The PDK used here is ASAP7 with modified .lib files: the timing, capacitance and power values were changed, while the .lef, .gds and wire RC files are unchanged. All results below are for the modified .lib, and differ from what the original PDK gives.

### config.mk
export PLATFORM = asap7
export DESIGN_NAME = load_extend_stage
export DESIGN_NICKNAME = d
export VERILOG_FILES = /design/src/rtl/load_extend_stage_pkg.sv /design/src/rtl/load_extend_stage_lane_extend.sv /design/src/rtl/load_extend_stage.sv
export SDC_FILE = /design/constraint.sdc
export NUM_CORES = 1
export LEC_CHECK = 0
export ABC_AREA = 1
export BUFFER_PORTS_ARGS = -buffer_cell BUFx2_ASAP7_75t_R
export CORE_ASPECT_RATIO = 1.25
export CORE_UTILIZATION = 27
export CORNER = TC
export DETAILED_ROUTE_END_ITERATION = 7
export GPL_ROUTABILITY_DRIVEN = 0
export SLEW_MARGIN = 10
export SYNTH_ARGS = -nofsm -noshare
export SYNTH_HDL_FRONTEND = slang
export SYNTH_SLANG_ARGS = --single-unit
export TC_NLDM_LIB_FILES = /design/modified/asap7sc7p5t_AO_RVT_TT_nldm_211120.lib /design/modified/asap7sc7p5t_INVBUF_RVT_TT_nldm_220122.lib /design/modified/asap7sc7p5t_OA_RVT_TT_nldm_211120.lib /design/modified/asap7sc7p5t_SIMPLE_RVT_TT_nldm_211120.lib /design/modified/asap7sc7p5t_SEQ_RVT_TT_nldm_220123.lib
### constraint.sdc
# times in ps, capacitances in fF
create_clock -name clk -period 150 [get_ports clk]
set_input_delay 22.5 -clock clk [delete_from_list [all_inputs] [get_ports clk]]
set_output_delay 22.5 -clock clk [all_outputs]
set_load 5 [all_outputs]
### src/rtl/load_extend_stage_pkg.sv
// Shared encodings for the load/store lane units: access sizes and skid-buffer states.
// Used by load_extend_stage (optional LOAD_EXT_MISALIGN_TRAP_EN build) and the store-lane unit.
package load_extend_stage_pkg;

    typedef enum logic [1:0] {
        SZ_BYTE  = 2'd0,
        SZ_HALF  = 2'd1,
        SZ_WORD  = 2'd2,
        SZ_DWORD = 2'd3
    } size_e;

    typedef enum logic [1:0] {
        ST_EMPTY = 2'd0,
        ST_ONE   = 2'd1,
        ST_TWO   = 2'd2
    } buf_state_e;

endpackage

### src/rtl/load_extend_stage_lane_extend.sv
// Combinational lane select, sign/zero extension and misalignment detection.
// LOAD_EXT_MISALIGN_TRAP_EN defined: bad accesses yield zero data plus flag; otherwise offset is rounded down.
module lane_extend
    import load_extend_stage_pkg::*;
#(
    parameter int DATA_W = 32,
    localparam int OFS_W = $clog2(DATA_W / 8)
) (
    input  logic [DATA_W-1:0] rdata,
    input  logic [OFS_W-1:0]  ofs,
    input  logic [1:0]        size,
    input  logic              sign_ext,
    output logic [DATA_W-1:0] data,
    output logic              misaligned
);

    logic [OFS_W-1:0]  ofs_mask_s;
    logic [6:0]        lane_bits_s;
    logic [OFS_W-1:0]  aligned_ofs_s;
    logic [DATA_W-1:0] shifted_s;
    logic [DATA_W-1:0] val_mask_s;
    logic              sign_bit_s;
    logic              fill_s;
    logic [DATA_W-1:0] ext_s;

    // Decode access size into byte-offset mask and lane width in bits
    always_comb begin
        ofs_mask_s  = '0;
        lane_bits_s = 7'd8;
        case (size_e'(size))
            SZ_BYTE: begin
                ofs_mask_s  = OFS_W'(3'd0);
                lane_bits_s = 7'd8;
            end
            SZ_HALF: begin
                ofs_mask_s  = OFS_W'(3'd1);
                lane_bits_s = 7'd16;
            end
            SZ_WORD: begin
                ofs_mask_s  = OFS_W'(3'd3);
                lane_bits_s = 7'd32;
            end
            SZ_DWORD: begin
                ofs_mask_s  = OFS_W'(3'd7);
                lane_bits_s = 7'd64;
            end
            default: begin
                ofs_mask_s  = '0;
                lane_bits_s = 7'd8;
            end
        endcase
    end

    assign aligned_ofs_s = ofs & ~ofs_mask_s;
    assign shifted_s     = rdata >> {aligned_ofs_s, 3'b000};
    // A shift by the full word width yields zero, so a full-width lane gets an all-ones mask
    assign val_mask_s    = ~({DATA_W{1'b1}} << lane_bits_s);

    // Pick the lane's top bit as the sign source
    always_comb begin
        sign_bit_s = 1'b0;
        case (size_e'(size))
            SZ_BYTE:  sign_bit_s = shifted_s[7];
            SZ_HALF:  sign_bit_s = shifted_s[15];
            SZ_WORD:  sign_bit_s = shifted_s[31];
            SZ_DWORD: sign_bit_s = shifted_s[DATA_W-1];
            default:  sign_bit_s = 1'b0;
        endcase
    end

    assign fill_s = sign_ext & sign_bit_s;
    assign ext_s  = (shifted_s & val_mask_s) | ({DATA_W{fill_s}} & ~val_mask_s);

`ifdef LOAD_EXT_MISALIGN_TRAP_EN
    logic illegal_s;
    logic bad_s;

    assign illegal_s = (size_e'(size) == SZ_DWORD) && (DATA_W < 64);
    assign bad_s     = illegal_s | ((ofs & ofs_mask_s) != '0);

    // Suppress data of a trapping access so nothing stale reaches writeback
    always_comb begin
        data       = ext_s;
        misaligned = bad_s;
        if (bad_s) begin
            data = '0;
        end else begin
            data = ext_s;
        end
    end
`else
    assign data       = ext_s;
    assign misaligned = 1'b0;
`endif

endmodule

### src/rtl/load_extend_stage.sv
// Registered load alignment/extension stage with a 2-entry skid buffer on the output handshake.
// Optional build macro LOAD_EXT_MISALIGN_TRAP_EN (see lane_extend).
module load_extend_stage
    import load_extend_stage_pkg::*;
#(
    parameter int DATA_W = 32,
    localparam int OFS_W = $clog2(DATA_W / 8)
) (
    input  logic              clk,
    input  logic              rst,
    input  logic              in_valid,
    output logic              in_ready,
    input  logic [DATA_W-1:0] in_rdata,
    input  logic [OFS_W-1:0]  in_ofs,
    input  logic [1:0]        in_size,
    input  logic              in_signed,
    output logic              out_valid,
    input  logic              out_ready,
    output logic [DATA_W-1:0] out_data,
    output logic              out_misaligned
);

    buf_state_e        state_r;
    buf_state_e        state_next_s;
    logic              ready_r;
    logic              valid_r;
    logic [DATA_W-1:0] main_data_r;
    logic              main_mis_r;
    logic [DATA_W-1:0] skid_data_r;
    logic              skid_mis_r;
    logic [DATA_W-1:0] ext_data_s;
    logic              ext_mis_s;
    logic              accept_s;
    logic              drain_s;
    logic              load_main_in_s;
    logic              load_main_skid_s;
    logic              load_skid_s;

    lane_extend #(
        .DATA_W (DATA_W)
    ) u_lane_extend (
        .rdata      (in_rdata),
        .ofs        (in_ofs),
        .size       (in_size),
        .sign_ext   (in_signed),
        .data       (ext_data_s),
        .misaligned (ext_mis_s)
    );

    // ready/valid are registered mirrors of the state, so in_ready never sees out_ready
    assign accept_s = in_valid & ready_r;
    assign drain_s  = valid_r & out_ready;

    // Next-state and register-load decode
    always_comb begin
        state_next_s     = state_r;
        load_main_in_s   = 1'b0;
        load_main_skid_s = 1'b0;
        load_skid_s      = 1'b0;
        case (state_r)
            ST_EMPTY: begin
                if (accept_s) begin
                    state_next_s   = ST_ONE;
                    load_main_in_s = 1'b1;
                end else begin
                    state_next_s = ST_EMPTY;
                end
            end
            ST_ONE: begin
                if (accept_s && drain_s) begin
                    state_next_s   = ST_ONE;
                    load_main_in_s = 1'b1;
                end else if (accept_s) begin
                    state_next_s = ST_TWO;
                    load_skid_s  = 1'b1;
                end else if (drain_s) begin
                    state_next_s = ST_EMPTY;
                end else begin
                    state_next_s = ST_ONE;
                end
            end
            ST_TWO: begin
                if (drain_s) begin
                    state_next_s     = ST_ONE;
                    load_main_skid_s = 1'b1;
                end else begin
                    state_next_s = ST_TWO;
                end
            end
            default: begin
                state_next_s = ST_EMPTY;
            end
        endcase
    end

    // State register with handshake flags
    always_ff @(posedge clk or posedge rst) begin
        if (rst) begin
            state_r <= ST_EMPTY;
            ready_r <= 1'b0;
            valid_r <= 1'b0;
        end else begin
            state_r <= state_next_s;
            ready_r <= (state_next_s != ST_TWO);
            valid_r <= (state_next_s != ST_EMPTY);
        end
    end

    // Main and skid data registers
    always_ff @(posedge clk or posedge rst) begin
        if (rst) begin
            main_data_r <= '0;
            main_mis_r  <= 1'b0;
            skid_data_r <= '0;
            skid_mis_r  <= 1'b0;
        end else begin
            if (load_main_in_s) begin
                main_data_r <= ext_data_s;
                main_mis_r  <= ext_mis_s;
            end else if (load_main_skid_s) begin
                main_data_r <= skid_data_r;
                main_mis_r  <= skid_mis_r;
            end
            if (load_skid_s) begin
                skid_data_r <= ext_data_s;
                skid_mis_r  <= ext_mis_s;
            end
        end
    end

    assign in_ready       = ready_r;
    assign out_valid      = valid_r;
    assign out_data       = main_data_r;
    assign out_misaligned = main_mis_r;

endmodule

### asap7_excerpts/config.mk
# Some lines of asap7/config.mk
# A value set with ?= is a default, which the design's own settings replace.
export DONT_USE_CELLS          = *x1p*_ASAP7* *xp*_ASAP7*
export DONT_USE_CELLS          += SDF* ICG*
export IO_PLACER_H             ?= M4
export IO_PLACER_V             ?= M5
export PLACE_DENSITY ?= 0.60
export MIN_ROUTING_LAYER       ?= M2
export MIN_CLK_ROUTING_LAYER   ?= M4
export MAX_ROUTING_LAYER       ?= M7
### asap7_excerpts/tech.lef
# Some lines of asap7/lef/asap7_tech_1x_201209.lef
LAYER M1
  TYPE ROUTING ;
  DIRECTION VERTICAL ;
  PITCH 0.036 ;
  WIDTH 0.018 ;
END M1
LAYER M2
  TYPE ROUTING ;
  DIRECTION HORIZONTAL ;
  WIDTH 0.018 ;
  PITCH 0.045 0.036 ;
END M2
LAYER M3
  TYPE ROUTING ;
  DIRECTION VERTICAL ;
  PITCH 0.036 ;
  WIDTH 0.018 ;
END M3
LAYER M4
  TYPE ROUTING ;
  DIRECTION HORIZONTAL ;
  PITCH 0.048 ;
  WIDTH 0.024 ;
END M4
LAYER M5
  TYPE ROUTING ;
  DIRECTION VERTICAL ;
  PITCH 0.048 ;
  WIDTH 0.024 ;
END M5
LAYER M6
  TYPE ROUTING ;
  DIRECTION HORIZONTAL ;
  PITCH 0.064 ;
  WIDTH 0.032 ;
END M6
LAYER M7
  TYPE ROUTING ;
  DIRECTION VERTICAL ;
  PITCH 0.064 ;
  WIDTH 0.032 ;
  TYPE ROUTING ;
  DIRECTION VERTICAL ;
END M7
# Some lines of asap7/lef/asap7sc7p5t_28_R_1x_220121a.lef
SITE asap7sc7p5t
  CLASS CORE ;
  SIZE 0.054 BY 0.270 ;
END asap7sc7p5t
### asap7_excerpts/setRC.tcl
# Some lines of asap7/setRC.tcl
# Resistance in kohm and capacitance in fF, per um of wire. Final timing uses extracted values instead.
set_layer_rc -layer M2 -resistance 4.62311E-02 -capacitance 1.84542E-01
set_layer_rc -layer M3 -resistance 3.63251E-02 -capacitance 1.53955E-01
set_layer_rc -layer M4 -resistance 2.03083E-02 -capacitance 1.89434E-01
set_layer_rc -layer M5 -resistance 1.93005E-02 -capacitance 1.71593E-01
set_layer_rc -layer M6 -resistance 1.18619E-02 -capacitance 1.76146E-01
set_layer_rc -layer M7 -resistance 1.25311E-02 -capacitance 1.47030E-01
set_wire_rc -signal -resistance 3.23151E-02 -capacitance 1.73323E-01
set_wire_rc -clock -resistance 5.13971E-02 -capacitance 1.44549E-01
### asap7_excerpts/modified/cells.lib
/* modified .lib: these are not the original PDK's values */
/* Excerpt of the modified library that the flow read. It holds, for a selection of cell families,
   the type with the most total area after synthesis. It also covers part of the worst setup path
   after synthesis. Some of that path's arcs have their delay table, with only the index points near
   the path's slews and loads. Where several tables fit an arc's edges, the slowest sets its delay;
   tables that set no delay on this path are left out. Further tables are examples, with their first
   few index points only. Units and nominal conditions, the same in each file, are given once. Other
   cells, attributes and tables are omitted. */
/* /design/modified/asap7sc7p5t_AO_RVT_TT_nldm_211120.lib (modified) */
library (asap7sc7p5t_AO_RVT_TT_nldm_211120) {
  delay_model : table_lookup;
  capacitive_load_unit (1,ff);
  leakage_power_unit : "1pW";
  time_unit : "1ps";
  voltage_unit : "1V";
  nom_voltage : 0.7;
  lu_table_template (delay_template_7x7_x1) {
    variable_1 : input_net_transition;
    variable_2 : total_output_net_capacitance;
  }
  power_lut_template (power_template_7x7_x1) {
    variable_1 : input_transition_time;
    variable_2 : total_output_net_capacitance;
  }
  cell (AOI21x1_ASAP7_75t_R) {
    area : 0.11664;
    leakage_power () {
      value : 62.2099;
    }
    pin (Y) {
      direction : output;
      function : "(!A1 * !B) + (!A2 * !B)";
      timing () {
        related_pin : "B";
        timing_sense : negative_unate;
        timing_type : combinational;
        when : "(A1 * !A2)";
        cell_rise (delay_template_7x7_x1) {
          index_1 ("5, 10");
          index_2 ("0.36, 0.72");
          values ( \
            "5.80931, 6.78223", \
            "6.8011, 7.75771" \
          );
        }
      }
      internal_power () {
        related_pin : "B";
        when : "(!A1 * !A2)";
        rise_power (power_template_7x7_x1) {
          index_1 ("5, 10");
          index_2 ("0.36, 0.72");
          values ( \
            "0.286632, 0.291093", \
            "0.280141, 0.285688" \
          );
        }
      }
    }
    pin (A1) {
      direction : input;
      capacitance : 1.13477;
    }
    pin (A2) {
      direction : input;
      capacitance : 0.982555;
    }
    pin (B) {
      direction : input;
      capacitance : 1.15706;
    }
  }
}
/* /design/modified/asap7sc7p5t_INVBUF_RVT_TT_nldm_220122.lib (modified) */
library (asap7sc7p5t_INVBUF_RVT_TT_nldm_211120) {
  lu_table_template (delay_template_7x7_x1) {
    variable_1 : input_net_transition;
    variable_2 : total_output_net_capacitance;
  }
  cell (BUFx2_ASAP7_75t_R) {
    area : 0.0729;
    leakage_power () {
      value : 53.2061;
    }
    pin (Y) {
      direction : output;
      function : "A";
      timing () {
        related_pin : "A";
        timing_sense : positive_unate;
        timing_type : combinational;
        cell_fall (delay_template_7x7_x1) {
          index_1 ("5, 10, 20, 40");
          index_2 ("5.76, 11.52");
          values ( \
            "14.1937, 19.3231", \
            "15.0987, 20.2284", \
            "16.9682, 22.152", \
            "20.514, 25.6644" \
          );
        }
      }
    }
    pin (A) {
      direction : input;
      capacitance : 0.534279;
    }
  }
  cell (INVx1_ASAP7_75t_R) {
    area : 0.04374;
    leakage_power () {
      value : 37.3459;
    }
    pin (Y) {
      direction : output;
      function : "!A";
    }
    pin (A) {
      direction : input;
      capacitance : 0.564134;
    }
  }
  cell (INVx2_ASAP7_75t_R) {
    area : 0.05832;
    pin (Y) {
      direction : output;
      function : "!A";
      timing () {
        related_pin : "A";
        timing_sense : negative_unate;
        timing_type : combinational;
        cell_fall (delay_template_7x7_x1) {
          index_1 ("10, 20");
          index_2 ("1.44, 2.88, 5.76");
          values ( \
            "4.67823, 6.2972, 9.28589", \
            "6.14086, 8.30554, 11.5883" \
          );
        }
      }
    }
    pin (A) {
      direction : input;
      capacitance : 1.08546;
    }
  }
}
/* /design/modified/asap7sc7p5t_OA_RVT_TT_nldm_211120.lib (modified) */
library (asap7sc7p5t_OA_RVT_TT_nldm_211120) {
  lu_table_template (delay_template_7x7_x1) {
    variable_1 : input_net_transition;
    variable_2 : total_output_net_capacitance;
  }
  power_lut_template (power_template_7x7_x1) {
    variable_1 : input_transition_time;
    variable_2 : total_output_net_capacitance;
  }
  cell (OA21x2_ASAP7_75t_R) {
    area : 0.10206;
    leakage_power () {
      value : 122.697;
    }
    pin (Y) {
      direction : output;
      function : "(A1 * B) + (A2 * B)";
      timing () {
        related_pin : "B";
        timing_sense : positive_unate;
        timing_type : combinational;
        when : "(A1 * !A2)";
        cell_fall (delay_template_7x7_x1) {
          index_1 ("5, 10, 20");
          index_2 ("1.44, 2.88, 5.76");
          values ( \
            "13.0199, 15.3204, 19.2888", \
            "14.4068, 16.7051, 20.6727", \
            "17.1768, 19.4751, 23.4582" \
          );
        }
      }
      internal_power () {
        related_pin : "B";
        when : "(!A1 * A2)";
        rise_power (power_template_7x7_x1) {
          index_1 ("5, 10, 20");
          index_2 ("1.44, 2.88");
          values ( \
            "0.120142, 0.125948", \
            "0.117581, 0.123212", \
            "0.114687, 0.117293" \
          );
        }
      }
    }
    pin (A1) {
      direction : input;
      capacitance : 0.4382;
    }
    pin (A2) {
      direction : input;
      capacitance : 0.462064;
    }
    pin (B) {
      direction : input;
      capacitance : 0.452397;
    }
  }
}
/* /design/modified/asap7sc7p5t_SIMPLE_RVT_TT_nldm_211120.lib (modified) */
library (asap7sc7p5t_SIMPLE_RVT_TT_nldm_211120) {
  lu_table_template (delay_template_7x7_x1) {
    variable_1 : input_net_transition;
    variable_2 : total_output_net_capacitance;
  }
  cell (AND2x2_ASAP7_75t_R) {
    area : 0.08748;
    leakage_power () {
      value : 112.34;
    }
    pin (Y) {
      direction : output;
      function : "(A * B)";
      timing () {
        related_pin : "A";
        timing_sense : positive_unate;
        timing_type : combinational;
        cell_rise (delay_template_7x7_x1) {
          index_1 ("5, 10, 20");
          index_2 ("1.44, 2.88");
          values ( \
            "14.3238, 16.9651", \
            "15.2166, 17.85", \
            "16.9183, 19.5471" \
          );
        }
      }
    }
    pin (A) {
      direction : input;
      capacitance : 0.401161;
    }
    pin (B) {
      direction : input;
      capacitance : 0.436847;
    }
  }
  cell (NAND2x1_ASAP7_75t_R) {
    area : 0.08748;
    leakage_power () {
      value : 59.3031;
    }
    pin (Y) {
      direction : output;
      function : "(!A) + (!B)";
      timing () {
        related_pin : "A";
        timing_sense : negative_unate;
        timing_type : combinational;
        cell_rise (delay_template_7x7_x1) {
          index_1 ("5, 10, 20");
          index_2 ("0.72, 1.44");
          values ( \
            "7.78283, 10.006", \
            "9.06937, 11.3655", \
            "11.813, 14.0659" \
          );
        }
      }
    }
    pin (A) {
      direction : input;
      capacitance : 0.881263;
    }
    pin (B) {
      direction : input;
      capacitance : 0.881395;
    }
  }
  cell (NOR2x1_ASAP7_75t_R) {
    area : 0.08748;
    leakage_power () {
      value : 35.287;
    }
    pin (Y) {
      direction : output;
      function : "(!A * !B)";
    }
    pin (A) {
      direction : input;
      capacitance : 0.971319;
    }
    pin (B) {
      direction : input;
      capacitance : 0.986665;
    }
  }
  cell (NOR2x2_ASAP7_75t_R) {
    area : 0.1458;
    pin (Y) {
      direction : output;
      function : "(!A * !B)";
      timing () {
        related_pin : "B";
        timing_sense : negative_unate;
        timing_type : combinational;
        cell_rise (delay_template_7x7_x1) {
          index_1 ("10, 20, 40, 80");
          index_2 ("1.44, 2.88, 5.76");
          values ( \
            "8.80295, 11.4573, 16.5981", \
            "11.0611, 14.2489, 19.3911", \
            "14.0822, 18.2412, 24.8746", \
            "17.8991, 23.6129, 32.6352" \
          );
        }
      }
    }
    pin (A) {
      direction : input;
      capacitance : 1.87287;
    }
    pin (B) {
      direction : input;
      capacitance : 1.98931;
    }
  }
  cell (OR3x1_ASAP7_75t_R) {
    area : 0.08748;
    leakage_power () {
      value : 76.0656;
    }
    pin (Y) {
      direction : output;
      function : "(A) + (B) + (C)";
      timing () {
        related_pin : "C";
        timing_sense : positive_unate;
        timing_type : combinational;
        cell_fall (delay_template_7x7_x1) {
          index_1 ("10, 20, 40");
          index_2 ("2.88, 5.76, 11.52");
          values ( \
            "31.6692, 40.0845, 55.7753", \
            "33.3575, 41.8002, 57.491", \
            "36.4442, 44.8632, 60.5864" \
          );
        }
      }
    }
    pin (A) {
      direction : input;
      capacitance : 0.490952;
    }
    pin (B) {
      direction : input;
      capacitance : 0.459041;
    }
    pin (C) {
      direction : input;
      capacitance : 0.459279;
    }
  }
  cell (TIEHIx1_ASAP7_75t_R) {
    area : 0.04374;
    leakage_power () {
      value : 0.517331;
    }
    pin (H) {
      direction : output;
      function : "1";
    }
  }
}
/* /design/modified/asap7sc7p5t_SEQ_RVT_TT_nldm_220123.lib (modified) */
library (asap7sc7p5t_SEQ_RVT_TT_nldm_220123) {
  lu_table_template (delay_template_7x7) {
    variable_1 : input_net_transition;
    variable_2 : total_output_net_capacitance;
  }
  power_lut_template (passive_power_template_7x1) {
    variable_1 : input_transition_time;
  }
  cell (DFFASRHQNx1_ASAP7_75t_R) {
    area : 0.37908;
    leakage_power () {
      value : 141.392;
    }
    pin (QN) {
      direction : output;
      function : "IQN";
      timing () {
        related_pin : "CLK";
        timing_sense : non_unate;
        timing_type : rising_edge;
        cell_fall (delay_template_7x7) {
          index_1 ("5, 10");
          index_2 ("0.72, 1.44, 2.88, 5.76");
          values ( \
            "35.5751, 39.5304, 45.7069, 54.8388", \
            "36.7389, 40.7034, 46.8829, 56.0147" \
          );
        }
      }
    }
    pin (CLK) {
      direction : input;
      capacitance : 0.36569;
      internal_power () {
        when : "(!D * !RESETN * !SETN * !QN)";
        rise_power (passive_power_template_7x1) {
          index_1 ("5, 10, 20");
          values ( \
            "0.272354, 0.26939, 0.264413" \
          );
        }
      }
    }
    pin (D) {
      direction : input;
      capacitance : 0.443726;
    }
    pin (RESETN) {
      direction : input;
      capacitance : 0.584434;
    }
    pin (SETN) {
      direction : input;
      capacitance : 0.852766;
    }
    ff (IQN,IQNN) {
      clear : "!SETN";
      clocked_on : "CLK";
      next_state : "!D";
      preset : "!RESETN";
    }
  }
}
The following results are with the modified .lib, not the original.
# [Cells and area after synthesis, for the excerpt's cell types]
[synth_cells_by_type] cell="DFFASRHQNx1" n=68 total_area_um2=25.777
[synth_cells_by_type] cell="AOI21x1" n=82 total_area_um2=9.564
[synth_cells_by_type] cell="OA21x2" n=58 total_area_um2=5.919
[synth_cells_by_type] cell="AND2x2" n=44 total_area_um2=3.849
[synth_cells_by_type] cell="INVx1" n=65 total_area_um2=2.843
[synth_cells_by_type] cell="NAND2x1" n=22 total_area_um2=1.925
[synth_cells_by_type] cell="BUFx2" n=25 total_area_um2=1.822
[synth_cells_by_type] cell="OR3x1" n=9 total_area_um2=0.787
[synth_cells_by_type] cell="NOR2x1" n=5 total_area_um2=0.437
[synth_cells_by_type] cell="NOR2x2" n=3 total_area_um2=0.437
[synth_cells_by_type] cell="INVx2" n=4 total_area_um2=0.233
[synth_cells_by_type] cell="TIEHIx1" n=1 total_area_um2=0.044
[synth_cells_by_type] cell="types not in the excerpt (12)" n=74 total_area_um2=7.975
[synth_cells_by_type] cell="total" n=460 total_area_um2=61.615

# [Cell delays on the worst setup path before layout]
# OpenSTA, ideal clock, no wires.
[synth_path_start] kind="reg2reg" launch_clk_at_ps=0.0
[synth_path_arcs] cell="DFFASRHQNx1" pins="CLK->QN" edges="rise->fall" input_slew_ps=0.0 fanout=3 load_cap_fF=1.49 arc_delay_ps=38.6
[synth_path_arcs] cell="OR3x1" pins="C->Y" edges="fall->fall" input_slew_ps=19.1 fanout=2 load_cap_fF=3.96 arc_delay_ps=36.4
[synth_path_arcs] cell="NOR2x2" pins="B->Y" edges="fall->rise" input_slew_ps=27.1 fanout=4 load_cap_fF=2.77 arc_delay_ps=15.4
[synth_path_arcs] cell="INVx2" pins="A->Y" edges="rise->fall" input_slew_ps=18.9 fanout=7 load_cap_fF=3.82 arc_delay_ps=9.1
[synth_path_arcs] cell="BUFx2" pins="A->Y" edges="fall->fall" input_slew_ps=10.6 fanout=10 load_cap_fF=6.81 arc_delay_ps=16.1
[synth_path_arcs] cell="OA21x2" pins="B->Y" edges="fall->fall" input_slew_ps=14.3 fanout=1 load_cap_fF=0.45 arc_delay_ps=14.0
[synth_path_arcs] cell="OA21x2" pins="B->Y" edges="fall->fall" input_slew_ps=6.2 fanout=1 load_cap_fF=1.16 arc_delay_ps=12.9
[synth_path_arcs] cell="AOI21x1" pins="B->Y" edges="fall->rise" input_slew_ps=8.0 fanout=1 load_cap_fF=0.44 arc_delay_ps=6.6
[synth_path_end] arrival_time_ps=149.2 required_time_ps=137.3 slack_ps=-11.9

The following results are with the modified .lib, not the original.
==> impl_metrics.csv <==
group,metric,value,unit
sta,min_period,159.8,ps
synth,synth_top_area_share,41.84,%
placement,dpl_cell_area,74.78,µm²
critical_path,worstPathCellList,"INVx1 > OR3x1 > NOR2x2 > INVx3 > BUFx12f > OA21x2 > OA21x2 > AOI21x1",
sta,tightest_slew,54.87,ps
sta,holdWs,1.582,ps
clock_tree,clk_latency,32,ps
synth,synthDistinctLibCells,24,
critical_path,cp_num_cells,8,
final_layout,postLayoutCellArea,80.15,µm²
placement,hpwl,1.124,mm
final_layout,final-seq-area,25.78,µm²
clock_tree,cts_tree,"built",
route,dr.first_iter.drc_count,69,
clock_tree,clockRootBuffer,"BUFx4",
critical_path,cp_common_cell,"OA21x2",
route,wire_per_inst,2.033,µm
sta,setup_ws,-9.827,ps
power_and_ir_drop,power_density,42240,nW/µm²
final_layout,nets,668,
critical_path,crit_buf_inv,3,
sta,finalCritPeriodShare,106.6,%
critical_path,r2r-start,"state_r[1]",
critical_path,worstPathArrival,179,ps
sta,hold_viol_final,0,
power_and_ir_drop,max-vdd-ir-drop,0.01036,V
route,routed_wl,1.537,mm
critical_path,cp-start-kind,"flop",
placement,portBuffers,74,
job,drv_cap,0,
synth,postSynthCellCount,460,
global_route,grtUsageTotal,6.259,%
power_and_ir_drop,power_leakage,31.55,nW
final_layout,final_common_cell,"AOI21x1",
synth,synthTopCellsByArea,"DFFASRHQNx1, AOI21x1, OA21x2, AND2x2, INVx1",
route,via_per_inst,6.097,
sta,fmaxAchievable,6.257,GHz
clock_tree,cts-buffers-inserted,9,
synth,syn_area,61.62,µm²
synth,ys_seq_elements,68,
critical_path,reg2reg_setup_slack,-10,ps
critical_path,slowest_delay,39,ps
clock_tree,htree_levels,3,
die,dieArea,293.0,µm²
clock_tree,clk_pin_slew,11,ps
route,drtAntennaViolNets,0,
die,die_height,18.89,µm
die,start_util,27.37,%
synth,syn_area_per_cell,0.1339,µm²
sta,rsz0062_at_grt,"true",
clock_tree,cts_hold_buf,0,
synth,synth.largest_area_cell,"DFFASRHQNx1",
clock_tree,cts.sinks,68,
power_and_ir_drop,clockPowerShare,9.5,%
critical_path,setup.worst_path.class,"flop to flop",
critical_path,critPathMaxFanout,11,
final_layout,diodes,0,
route,dr.pass1.iters,4,
critical_path,reg2reg_to,"out_data[19]",
final_layout,area_growth,30.08,%
die,coreArea,225.1,µm²
synth,yosys_warnings,1,
sta,drv_slew,0,
final_layout,nFillCells,1152,
synth,seq_area_frac_synth,41.84,%
sta,setup_viol_count_final,57,
critical_path,worst_path_max_delay_cell,"DFFASRHQNx1",
critical_path,critPathTopFamily,"simple AND/OR/NAND/NOR gates",
power_and_ir_drop,seqPwrFrac,33.5,%
critical_path,r2r_cells,8,
power_and_ir_drop,intPower,2.108,mW
power_and_ir_drop,sw_frac_of_total,37.73,%
worst_hold_path,hold_path.class,"input port to asynchronous set/reset pin",
global_route,grt_max_degree,43,
final_layout,layout_common_cells,"AOI21x1, BUFx2, DFFASRHQNx1, TIEHIx1, INVx1",
critical_path,worstPathRequired,169,ps
sta,slew_headroom,82.85,%
run_status,violations,"negative setup slack",
die,io_pins,76,
global_route,grt_pass1_vias,4383,
die,die_x,15.51,µm
die,rows,62,
critical_path,crit_path_end_kind,"flop",
global_route,grt_overflow_total,0,
sta,finalClockSkew,1.999,ps
final_layout,drive_above_1_share,40.98,%
power_and_ir_drop,power_frac_comb,57.0,%
final_layout,multiInputGateArea,31.83,µm²
route,drcViolationCount,0,
clock_tree,cts.path.max_buffers,2,
power_and_ir_drop,power.switching,1.278,mW
global_route,grt_pass1_wl,2.318,mm
final_layout,fin_cells,756,
run_status,status,"complete, but fails checks",
placement,placed_cells,730,
route,vias,4609,
final_layout,fin_util,35.61,%
[worst register-to-register path: cells and delay by family, from the launching register on]
| kind | cells | stage delay, ps |
|---|---|---|
| AOI/OAI and AO/OA | 3 | 37 |
| buffers and inverters | 3 | 26 |
| DFF | 1 | 39 |
| and+or+nand+nor | 2 | 46 |
[routing by layer]
layer  part of all wire (%)  vias to the layer above  track usage (%)  wire length [µm]
M7                        0                        -                0                 0
M6                        0                        0                0                 0
M5                      2.6                        0            1.660                40
M4                      9.4                       47            2.011               144
M3                       49                      239            12.10               750
M2                       39                     2563            14.85               601
M1                        -                     1760                -                 -
[state kept, by name, summed over array words and instances (netlist names)]
register	flops
skid_data_r	32
in_ready	1
out_valid	1
out_data	32
state_r	2
[kinds of logic after synthesis]
group	after synthesis	share of synthesized area, %
AND/OR/NAND/NOR	91	13.98
AO/OA/AOI/OAI	197	34.64
buffers and inverters	102	9.394
other	2	0.1420
flip-flops	68	41.84
[final cells by class]
cell class                      instances  share of cell area (%)
Multi-Input combinational cell        288                   39.71
Sequential cell                        68                   32.16
Timing Repair Buffer                  120                   13.90
Tap cell                              124                   4.512
Inverter                               71                   4.130
Tie cell                               69                   3.766
Clock buffer                           12                   1.474
Clock inverter                          4                  0.3456
[cell usage after synthesis]
| master | number |
|---|---|
| AND2x2 | 44 |
| AOI22x1 | 4 |
| BUFx6f | 3 |
| NAND2x1 | 22 |
| AO21x1 | 31 |
| TIELOx1 | 1 |
| TIEHIx1 | 1 |
| NAND3x1 | 3 |
| NAND2x2 | 1 |
| INVx2 | 4 |
| BUFx4 | 1 |
| AOI21x1 | 82 |
| OAI21x1 | 22 |
| NOR2x2 | 3 |
| OR3x1 | 9 |
| INVx1 | 65 |
| OA21x2 | 58 |
| BUFx3 | 2 |
| DFFASRHQNx1 | 68 |
| INVx4 | 2 |
| BUFx2 | 25 |
| NAND3x2 | 1 |
| NOR2x1 | 5 |
| AND3x1 | 3 |
[worst max path at each step]
stage / slack (ps) / from / endpoint
after floorplan: -5 / in_ready / out_data[18]
after global placement: -4 / state_r[1] / out_data[8]
after detailed placement: -5 / state_r[1] / out_data[13]
after CTS: -4 / state_r[1] / out_data[19]
after global routing: -15 / state_r[1] / out_data[19]
final: -10 / state_r[1] / out_data[19]
[power by group through the flow]
stage | logic (mW) | registers [mW] | clock network (mW)
floorplan | 1.38 | 1.10 | 0
global placement | 1.70 | 1.13 | 0
detailed placement | 1.71 | 1.13 | 0
CTS | 1.84 | 1.13 | 0.326
global route | 2.02 | 1.15 | 0.345
finish | 1.93 | 1.13 | 0.323
[through the flow]
| step | worst slack [ps] | total power, mW | TNS [ps] |
|---|---|---|---|
| 6_report | -9.827 | 3.386 | -331.7 |
| 5_1_grt | -14.89 | 3.517 | -596.9 |
| 4_1_cts | -4.309 | 3.298 | -138.5 |
| 3_5_place_dp | -5.186 | 2.836 | -88.26 |
| 3_3_place_gp | -4.204 | 2.828 | -63.08 |
| 2_1_floorplan | -5.157 | 2.476 | -96.48 |
[timing repair]
item / CTS / global route
cloned: 1 / 4
pin swaps: 2 / 12
resized for setup: 34 / 23
setup buffers: 0 / 5
endpoints found under the hold margin: 0 / 0
endpoints found under the setup margin: 47 / 64
Power figures use the tool's default switching activity.
